===== config.mk =====
export PLATFORM = asap7
export DESIGN_NAME = vend_dispense_responder
export DESIGN_NICKNAME = d
export VERILOG_FILES = /design/src/rtl/vend_pkg.sv /design/src/rtl/vend_pulse_timer.sv /design/src/rtl/vend_dispense_responder.sv
export SDC_FILE = /design/constraint.sdc
export NUM_CORES = 1
export LEC_CHECK = 0
export BUFFER_PORTS_ARGS = -buffer_cell BUFx2_ASAP7_75t_R
export CORE_ASPECT_RATIO = 2
export CORE_UTILIZATION = 35
export CORNER = TC
export CTS_BUF_LIST = BUFx4_ASAP7_75t_R BUFx8_ASAP7_75t_R
export DETAILED_ROUTE_END_ITERATION = 8
export GPL_TIMING_DRIVEN = 0
export PLACE_DENSITY = 0.51
export SETUP_SLACK_MARGIN = 40.0
export SYNTH_ARGS = -nofsm -noshare
export SYNTH_HDL_FRONTEND = slang
export SYNTH_HIERARCHICAL = 1
export SYNTH_MINIMUM_KEEP_SIZE = 0
export SYNTH_SLANG_ARGS = --single-unit

===== constraint.sdc =====
# times in ps, capacitances in fF
create_clock -name clk -period 620 [get_ports clk]
set_input_delay 93 -clock clk [delete_from_list [all_inputs] [get_ports clk]]
set_output_delay 93 -clock clk [all_outputs]
set_load 5 [all_outputs]

===== src/rtl/vend_pkg.sv =====
// Shared types and default sizing for the vending dispense responder.
package vend_pkg;

  typedef enum logic [2:0] {
    ST_IDLE   = 3'd0,
    ST_MOTOR  = 3'd1,
    ST_CHANGE = 3'd2,
    ST_GAP    = 3'd3,
    ST_DONE   = 3'd4
  } vend_state_e;

  localparam int ITEM_W_DEF       = 3;
  localparam int CHG_W_DEF        = 4;
  localparam int MOTOR_CYCLES_DEF = 4;
  localparam int COIN_GAP_DEF     = 2;

  // Timer width; covers MOTOR_CYCLES and COIN_GAP values up to 256.
  localparam int TIMER_W = 8;

endpackage


===== src/rtl/vend_pulse_timer.sv =====
// Loadable down-counter with a zero flag; holds at zero until reloaded.
module vend_pulse_timer
  import vend_pkg::*;
#(
  parameter int CNT_W = TIMER_W
) (
  input  logic             clk,
  input  logic             rst,
  input  logic             load,
  input  logic [CNT_W-1:0] load_val,
  input  logic             dec,
  output logic             zero
);

  logic [CNT_W-1:0] cnt;

  always_ff @(posedge clk) begin
    if (!rst) begin
      cnt <= '0;
    end else if (load) begin
      cnt <= load_val;
    end else if (dec && (cnt != '0)) begin
      cnt <= cnt - CNT_W'(1);
    end
  end

  assign zero = (cnt == '0);

endmodule


===== src/rtl/vend_dispense_responder.sv =====
// Dispense responder: runs the item motor, ejects change coins with gaps,
// then holds ack until the controller drops req.
//
//   state  | meaning
//   IDLE   | waiting for req; latches item/change on the sampling edge
//   MOTOR  | motor_en high for MOTOR_CYCLES cycles
//   CHANGE | one coin pulse; coins_left decrements at the end of the cycle
//   GAP    | COIN_GAP quiet cycles between coin pulses
//   DONE   | ack held high until req is seen low
module vend_dispense_responder
  import vend_pkg::*;
#(
  parameter int ITEM_W       = ITEM_W_DEF,
  parameter int CHG_W        = CHG_W_DEF,
  parameter int MOTOR_CYCLES = MOTOR_CYCLES_DEF,
  parameter int COIN_GAP     = COIN_GAP_DEF
) (
  input  logic              clk,
  input  logic              rst,
  input  logic              req,
  input  logic [ITEM_W-1:0] item,
  input  logic [CHG_W-1:0]  change,
  output logic              busy,
  output logic              motor_en,
  output logic [ITEM_W-1:0] motor_sel,
  output logic              coin_pulse,
  output logic              ack,
  output logic [CHG_W-1:0]  coins_left
);

  // Timers are loaded with N-1 so the state is left in the cycle the count reads zero.
  localparam logic [TIMER_W-1:0] MOT_LOAD = TIMER_W'(MOTOR_CYCLES - 1);
  localparam logic [TIMER_W-1:0] GAP_LOAD = TIMER_W'(COIN_GAP - 1);

  vend_state_e       state_q, state_d;
  logic [CHG_W-1:0]  coins_d;
  logic [ITEM_W-1:0] sel_d;
  logic              mot_load, mot_dec, mot_zero;
  logic              gap_load, gap_dec, gap_zero;

  vend_pulse_timer #(.CNT_W(TIMER_W)) u_motor_timer (
    .clk      (clk),
    .rst      (rst),
    .load     (mot_load),
    .load_val (MOT_LOAD),
    .dec      (mot_dec),
    .zero     (mot_zero)
  );

  vend_pulse_timer #(.CNT_W(TIMER_W)) u_gap_timer (
    .clk      (clk),
    .rst      (rst),
    .load     (gap_load),
    .load_val (GAP_LOAD),
    .dec      (gap_dec),
    .zero     (gap_zero)
  );

  always_comb begin
    state_d  = state_q;
    coins_d  = coins_left;
    sel_d    = motor_sel;
    mot_load = 1'b0;
    mot_dec  = 1'b0;
    gap_load = 1'b0;
    gap_dec  = 1'b0;
    unique case (state_q)
      ST_IDLE: begin
        if (req) begin
          sel_d    = item;
          coins_d  = change;
          mot_load = 1'b1;
          state_d  = ST_MOTOR;
        end
      end
      ST_MOTOR: begin
        if (mot_zero) begin
          state_d = (coins_left == '0) ? ST_DONE : ST_CHANGE;
        end else begin
          mot_dec = 1'b1;
        end
      end
      ST_CHANGE: begin
        // Only entered with coins_left >= 1, so this cannot underflow.
        coins_d = coins_left - CHG_W'(1);
        if (coins_left == CHG_W'(1)) begin
          state_d = ST_DONE;
        end else begin
          gap_load = 1'b1;
          state_d  = ST_GAP;
        end
      end
      ST_GAP: begin
        if (gap_zero) begin
          state_d = ST_CHANGE;
        end else begin
          gap_dec = 1'b1;
        end
      end
      ST_DONE: begin
        if (!req) begin
          state_d = ST_IDLE;
        end
      end
      default: state_d = ST_IDLE;
    endcase
  end

  // Outputs are registered from the next-state decode so they line up with state_q.
  always_ff @(posedge clk) begin
    if (!rst) begin
      state_q    <= ST_IDLE;
      busy       <= 1'b0;
      motor_en   <= 1'b0;
      coin_pulse <= 1'b0;
      ack        <= 1'b0;
      coins_left <= '0;
      motor_sel  <= '0;
    end else begin
      state_q    <= state_d;
      busy       <= (state_d != ST_IDLE);
      motor_en   <= (state_d == ST_MOTOR);
      coin_pulse <= (state_d == ST_CHANGE);
      ack        <= (state_d == ST_DONE);
      coins_left <= coins_d;
      motor_sel  <= sel_d;
    end
  end

endmodule


==> key figures, run 1 <==
Run status
  • Status: finished, final reports clean

Die
  • Core area: 77.1 um2
  • I/O pin count: 21
  • Die area: 121 um2
  • Die width: 8.28 um
  • # rows: 46
  • Die Height: 14.6 um
  • Starting Density: 35.8%

STA
  • Final setup violation count: 0
  • Fmax: 2740 MHz
  • Slew @ Worst Pin: 69.6 ps
  • Final Hold Viols: 0
  • Setup TNS: 0 ps
  • Final Critical Period: 364 ps
  • Final Skew: 2.68 ps
  • Final Max Slew Viols: 0
  • Unrepaired setup endpoints after global routing: no
  • Slew Limit Headroom: 78.2%
  • Fin crit share: 58.8%

Logic synthesis
  • Netlist Area Pre-Place: 27.6 um2
  • Post-Syn Area per Cell: 0.126 um2
  • Register area share after synthesis: 30.6%
  • Most used DFF post-synth: DFFHQNx1
  • Gate Count Post-Synth: 220
  • Synth top cells by count: 31 x INVx1, 29 x DFFHQNx1, 18 x OA21x2, 16 x AO21x1, 15 x NAND2x1
  • Netlist cell types: 37
  • Share of Yosys cell area claimed by the top area cell type: 30.6%
  • Number of synthesized register bits: 29
  • Synth area leader: DFFHQNx1
  • Top cells by area, synth: DFFHQNx1 31%, OA21x2 6.7%, AO21x1 5.1%, OA211x2 5.1%, INVx1 4.9%
  • Count leader, synth: INVx1
  • Yosys warning count: 34
  • Fraction of registers with async set/reset: 0%

Placed design
  • GPL Wtd Cong: 0.505
  • Post-DP Area: 32.4 um2
  • HPWL Detailed: 365 um
  • Port Buffer Count: 19

Setup path
  • Crit path max-delay cell type: DFFHQNx1
  • CP max stage delay: 72 ps
  • Critical Path RT: 669 ps
  • Kind of critical path: reg -> reg
  • CP Cell Sequence: AND4x1 > BUFx6f > NAND2x1 > INVx1 > OR2x2 > OR2x2 > INVx1 > BUFx6f > INVx1 > AOI211x1 > AND4x2 > NOR3x1
  • Startpoint type of the worst setup path: flip-flop
  • Cell family with most CP delay: simple AND/OR/NAND/NOR gates
  • Worst setup EP type: flip-flop
  • Most frequent cell on the critical path: INVx1
  • CP Max Fanout: 10
  • Worst EP arrival: 414 ps
  • Worst Path Buf+Inv: 5

Layout
  • Fin area: 33.3 um2
  • Antenna Cells: 0
  • Synth-to-Final Area Change: 20.6%
  • Share of layout cells above drive strength 1: 39.2%
  • Reg area: 8.46 um2
  • Fillers: 430
  • Multi-input gate area: 15.8 um2
  • Final #Nets: 272

Clock network
  • CTS Root Cell: BUFx4
  • Post-cts sizing count: 0
  • Clock slew at reported path FFs: 20 ps
  • Bufs on Longest Clock Path: 2
  • Hold_buf cts: 0
  • Post-CTS Setup Bufs: 0
  • CTS tree: built
  • CTS buffer count: 5
  • H-tree Lvls: 2
  • Worst-skew pair later-pin latency: 54 ps
  • CTS Sinks: 29

GRT
  • Total GRT Usage: 5.37%
  • Vias in the first global route: 1812
  • Grt total ovfl: 0
  • Largest net degree at the start of global routing: 11
  • Global-route wire length before repair: 818 um

Routing
  • Final WL: 499 um
  • Post-route ant nets: 0
  • Router iterations before antenna repair: 2
  • DRC: 0
  • Via count: 1973
  • DR iter-0 viols: 75
  • Via density per instance: 5.56
  • Routed len/inst: 1.41 um

Flow run
  • Maximum Capacitance Violations: 0

Pwr
  • Worst VDD drop: 1430 uV
  • Pwr dens: 6020 nW/um2
  • Leak pwr: 28.9 nW

Worst hold path
  • Worst Hold Class: in -> reg
[where the power goes]
part	internal [W]	switching, W
combinational	0.0000388	0.0000422
sequential	0.0000670	0.00000703
clock	0.0000256	0.0000199
total	0.000131	0.0000691
[kinds of logic after synthesis]
group           share of synthesized area (%)
compound gates                           28.1
other cells                             0.317
buf+inv                                  11.9
xor+xnor                                 1.16
flops                                    30.6
simple gates                             27.9
[flip-flops by register name (all words and copies together) (netlist names)]
register and count:
u_motor_timer/cnt 8, motor_en 1, coin_pulse 1, u_gap_timer/cnt 8
state_q 2, ack 1, busy 1, motor_sel 3
coins_left 4
[per-layer routing]
metal / global-route usage (%) / wire (um)
M7: 0 / 0
M6: 0 / 0
M5: 2.09 / 11
M4: 2.41 / 45
M3: 9.61 / 227
M2: 12.3 / 214
[placed cells by master, fill, tap and decap left out, drive strengths merged, types with 6 or more instances in the layout]
| cell | synthesis | layout |
|---|---|---|
| AND4 | 14 | 14 |
| NAND2 | 15 | 15 |
| OA211 | 12 | 12 |
| DFFHQN | 29 | 29 |
| OA21 | 18 | 18 |
| NOR2 | 9 | 9 |
| TIELO | 1 | 13 |
| AND2 | 7 | 7 |
| AO21 | 17 | 17 |
| BUF | 15 | 41 |
| INV | 33 | 34 |
| OAI21 | 6 | 6 |
[metrics by stage]
step | utilization, % | power [W] | setup WS (ps) | hold WS (ps) | cells
floorplan | - | 0.000147 | 283 | 72.6 | 236
global placement | 42.0 | 0.000157 | 259 | 75.1 | 347
detailed placement | 42.0 | 0.000157 | 259 | 75.1 | 347
CTS | 43.2 | 0.000202 | 255 | 64.7 | 355
global route | 43.2 | 0.000208 | 239 | 64.8 | 355
finish | 43.2 | 0.000201 | 256 | 66.5 | 355
[layout make-up]
cell class	instances	share of cell area, %
Buffer	15	5.47
Clock buffer	7	2.58
Clock inverter	1	0.175
Inverter	33	4.42
Multi-Input combinational cell	141	47.4
Sequential cell	29	25.4
Tap cell	92	8.06
Tie cell	18	2.36
Timing Repair Buffer	19	4.16
[path summary, 6_finish.rpt]
kind                                                   startpoint                                end  slack (ps)  cells past startpoint
worst max register to register  u_motor_timer/cnt[1]$_SDFFE_PN0P_  u_motor_timer/cnt[5]$_SDFFE_PN0P_         256                     12
worst min-delay path                                          rst  u_motor_timer/cnt[7]$_SDFFE_PN0P_          66                      2
worst min register to register  u_motor_timer/cnt[7]$_SDFFE_PN0P_  u_motor_timer/cnt[7]$_SDFFE_PN0P_          76                      2
worst max-delay path            u_motor_timer/cnt[1]$_SDFFE_PN0P_  u_motor_timer/cnt[5]$_SDFFE_PN0P_         256                     12
No activity file was read; power rests on OpenSTA's default activity.
==> run 2: changes to the inputs <==
PLACE_DENSITY = 0.53   (was 0.51)
clock period = 313 ps   (was 620 ps; I/O delays follow)
==> key figures, run 2 (synthesis results as in run 1) <==
Setup path
  • CP Max Fanout: 5 (-5)
  • Kind of critical path: reg -> reg
  • Worst EP arrival: 334 ps (-79 ps)
  • Cell family with most CP delay: simple AND/OR/NAND/NOR gates
  • Worst setup EP type: flip-flop
  • Worst Path Buf+Inv: 4 (-1)
  • Crit path max-delay cell type: DFFHQNx1
  • Critical Path RT: 355 ps (-314 ps)
  • CP Cell Sequence: AND4x1 > BUFx6f > NAND2x2 > INVx2 > OR2x2 > OR2x2 > INVx2 > BUFx6f > NAND3x1 > AO21x1 > XOR2x2 > OA21x2
  • Startpoint type of the worst setup path: flip-flop
  • CP max stage delay: 58 ps (-15 ps)

Layout
  • Synth-to-Final Area Change: 34.0%
  • Antenna Cells: 0 (unchanged)
  • Top Registers: u_gap_timer/cnt: 8 flops, u_motor_timer/cnt: 8 flops, coins_left: 4 flops
  • Multi-input gate area: 16.1 um2 (+1.9%)
  • Reg area: 8.47 um2 (+0.17%)
  • Layout Cells excl Fill: 392 (+10%)
  • Fillers: 428 (-0.47%)
  • Final #Nets: 309 (+14%)
  • Util after Layout: 48.0% (+4.8 points)
  • Share of layout cells above drive strength 1: 50.7% (+12 points)
  • Commonest non-fill, non-tap cells in the layout: 39 x BUFx3, 28 x DFFHQNx1, 26 x INVx1
  • Commonest non-fill, non-tap cell in the layout: BUFx3

Pwr
  • Pwr dens: 11600 nW/um2 (+93%)
  • NetSw: 0.000145 W (+110%)
  • Worst VDD drop: 2790 uV (+94%)
  • Leak pwr: 36.1 nW (+25%)
  • Pint: 0.000286 W (+120%)
  • Power Total: 0.000431 W (+110%)
  • Reg power frac: 33.0% (-3.9 points)
  • Gate power share: 48.0% (+7.6 points)
  • Clock power share: 19.0% (-3.7 points)
  • Net Sw Frac: 33.7% (-0.81 points)

Die
  • Die width: 8.28 um (unchanged)
  • Core area: 77.1 um2 (unchanged)
  • Starting Density: 35.8% (unchanged)
  • I/O pin count: 21 (unchanged)
  • Die Height: 14.6 um (unchanged)
  • # rows: 46 (unchanged)
  • Die area: 121 um2 (unchanged)

Placed design
  • Cells after DPL: 347 (unchanged)
  • GPL Wtd Cong: 0.498 (-1.5%)
  • HPWL Detailed: 360 um (-1.2%)
  • Port Buffer Count: 19 (unchanged)

GRT
  • Vias in the first global route: 2057 (+14%)
  • Largest net degree at the start of global routing: 11 (unchanged)
  • Total GRT Usage: 5.79% (+0.42 points)
  • Global-route wire length before repair: 884 um (+8.1%)
  • Grt total ovfl: 0 (unchanged)

Routing
  • Via count: 2153 (+9.1%)
  • DRT M2 WL: 219 um (+2.3%)
  • Routed len/inst: 1.35 um (-4.2%)
  • DR iter-0 viols: 22 (-71%)
  • Final WL: 528 um (+5.8%)
  • Post-route ant nets: 0 (unchanged)
  • Via density per instance: 5.49 (-1.2%)
  • WL M4: 36 um (-20%)
  • Router iterations before antenna repair: 2 (unchanged)
  • Wire length on M3: 262 um (+15%)
  • DRC: 0 (unchanged)

STA
  • Unrepaired setup endpoints after global routing: yes
  • Final Critical Period: 292 ps (-72.0 ps)
  • Fin crit share: 93.4% (+35 points)
  • Slew @ Worst Pin: 61.6 ps (-7.99 ps)
  • Fmax: 3420 MHz (+25%)
  • Final Skew: 2.95 ps (+0.276 ps)
  • Final Hold Viols: 0 (unchanged)
  • Final Max Slew Viols: 0 (unchanged)
  • Setup TNS: 0 ps (unchanged)
  • Slew Limit Headroom: 80.7% (+2.5 points)
  • Final setup violation count: 0 (unchanged)
  • Fin Hold WS: 20.7 ps (-45.8 ps)

Clock network
  • CTS Sinks: 29 (unchanged)
  • Bufs on Longest Clock Path: 2 (unchanged)
  • Hold_buf cts: 0 (unchanged)
  • CTS buffer count: 5 (unchanged)
  • CTS Root Cell: BUFx4
  • CTS tree: built
  • H-tree Lvls: 2 (unchanged)
  • Worst-skew pair later-pin latency: 54 ps (about the same)
  • Clock slew at reported path FFs: 19 ps (about the same)

Run status
  • Status: finished, final reports clean

Worst hold path
  • Worst Hold Class: in -> reg

Flow run
  • Maximum Capacitance Violations: 0 (unchanged)
## run 2: path summary, 6_finish.rpt
kind	startpoint	endpoint	slack, ps	depth (start not counted)
max	u_motor_timer/cnt[1]$_SDFFE_PN0P_	u_motor_timer/cnt[2]$_SDFFE_PN0P_	21	12
min	rst	u_motor_timer/cnt[7]$_SDFFE_PN0P_	21	2
max reg2reg	u_motor_timer/cnt[1]$_SDFFE_PN0P_	u_motor_timer/cnt[2]$_SDFFE_PN0P_	21	12
min reg2reg	u_gap_timer/cnt[7]$_SDFFE_PN0P_	u_gap_timer/cnt[7]$_SDFFE_PN0P_	76	2
## run 2: metrics by stage
step | setup slack [ps] | cell area (um2)
2_1_floorplan | -2.47 | 28.7
3_3_place_gp | -18.5 | 32.8
3_5_place_dp | -19.0 | 32.8
4_1_cts | 21.8 | 36.1
5_1_grt | 13.9 | 37.0
6_report | 20.6 | 37.0
## run 2: what timing repair did
action / 4_1_cts / 5_1_grt
setup buffers: 28 / 9
endpoints found under the hold margin: 0 / 0
setup endpoints to repair: 19 / 16
pin swaps: 12 / 10
gates cloned: 0 / 0
gates resized for setup: 3 / 2
## run 2: routing by layer
layer / global-route usage, % / up-vias / share of wire [%]
M4: 2.37 / 9 / 6.8
M1: - / 910 / -
M7: 0 / - / 0
M6: 0 / 0 / 0
M3: 11.2 / 68 / 50
M5: 2.20 / 0 / 2.1
M2: 12.6 / 1166 / 41
## run 2: power by group through the flow
stage	Combinational (W)	Clock, W	Sequential (W)
6_report	0.000207	0.0000820	0.000142
2_1_floorplan	0.000146	0	0.000149
4_1_cts	0.000197	0.0000843	0.000142
5_1_grt	0.000216	0.0000869	0.000143
3_5_place_dp	0.000164	0	0.000151
3_3_place_gp	0.000164	0	0.000151
## run 2: cell type report
| class | instances | share of cell area [%] |
|---|---|---|
| plain buffers | 15 | 5.08 |
| clock buffers | 8 | 2.21 |
| inverters | 33 | 4.33 |
| multi-input cells | 141 | 43.5 |
| flip-flops and latches | 29 | 22.9 |
| well taps | 92 | 7.25 |
| tie cells | 18 | 2.13 |
| repair buffers | 56 | 12.6 |
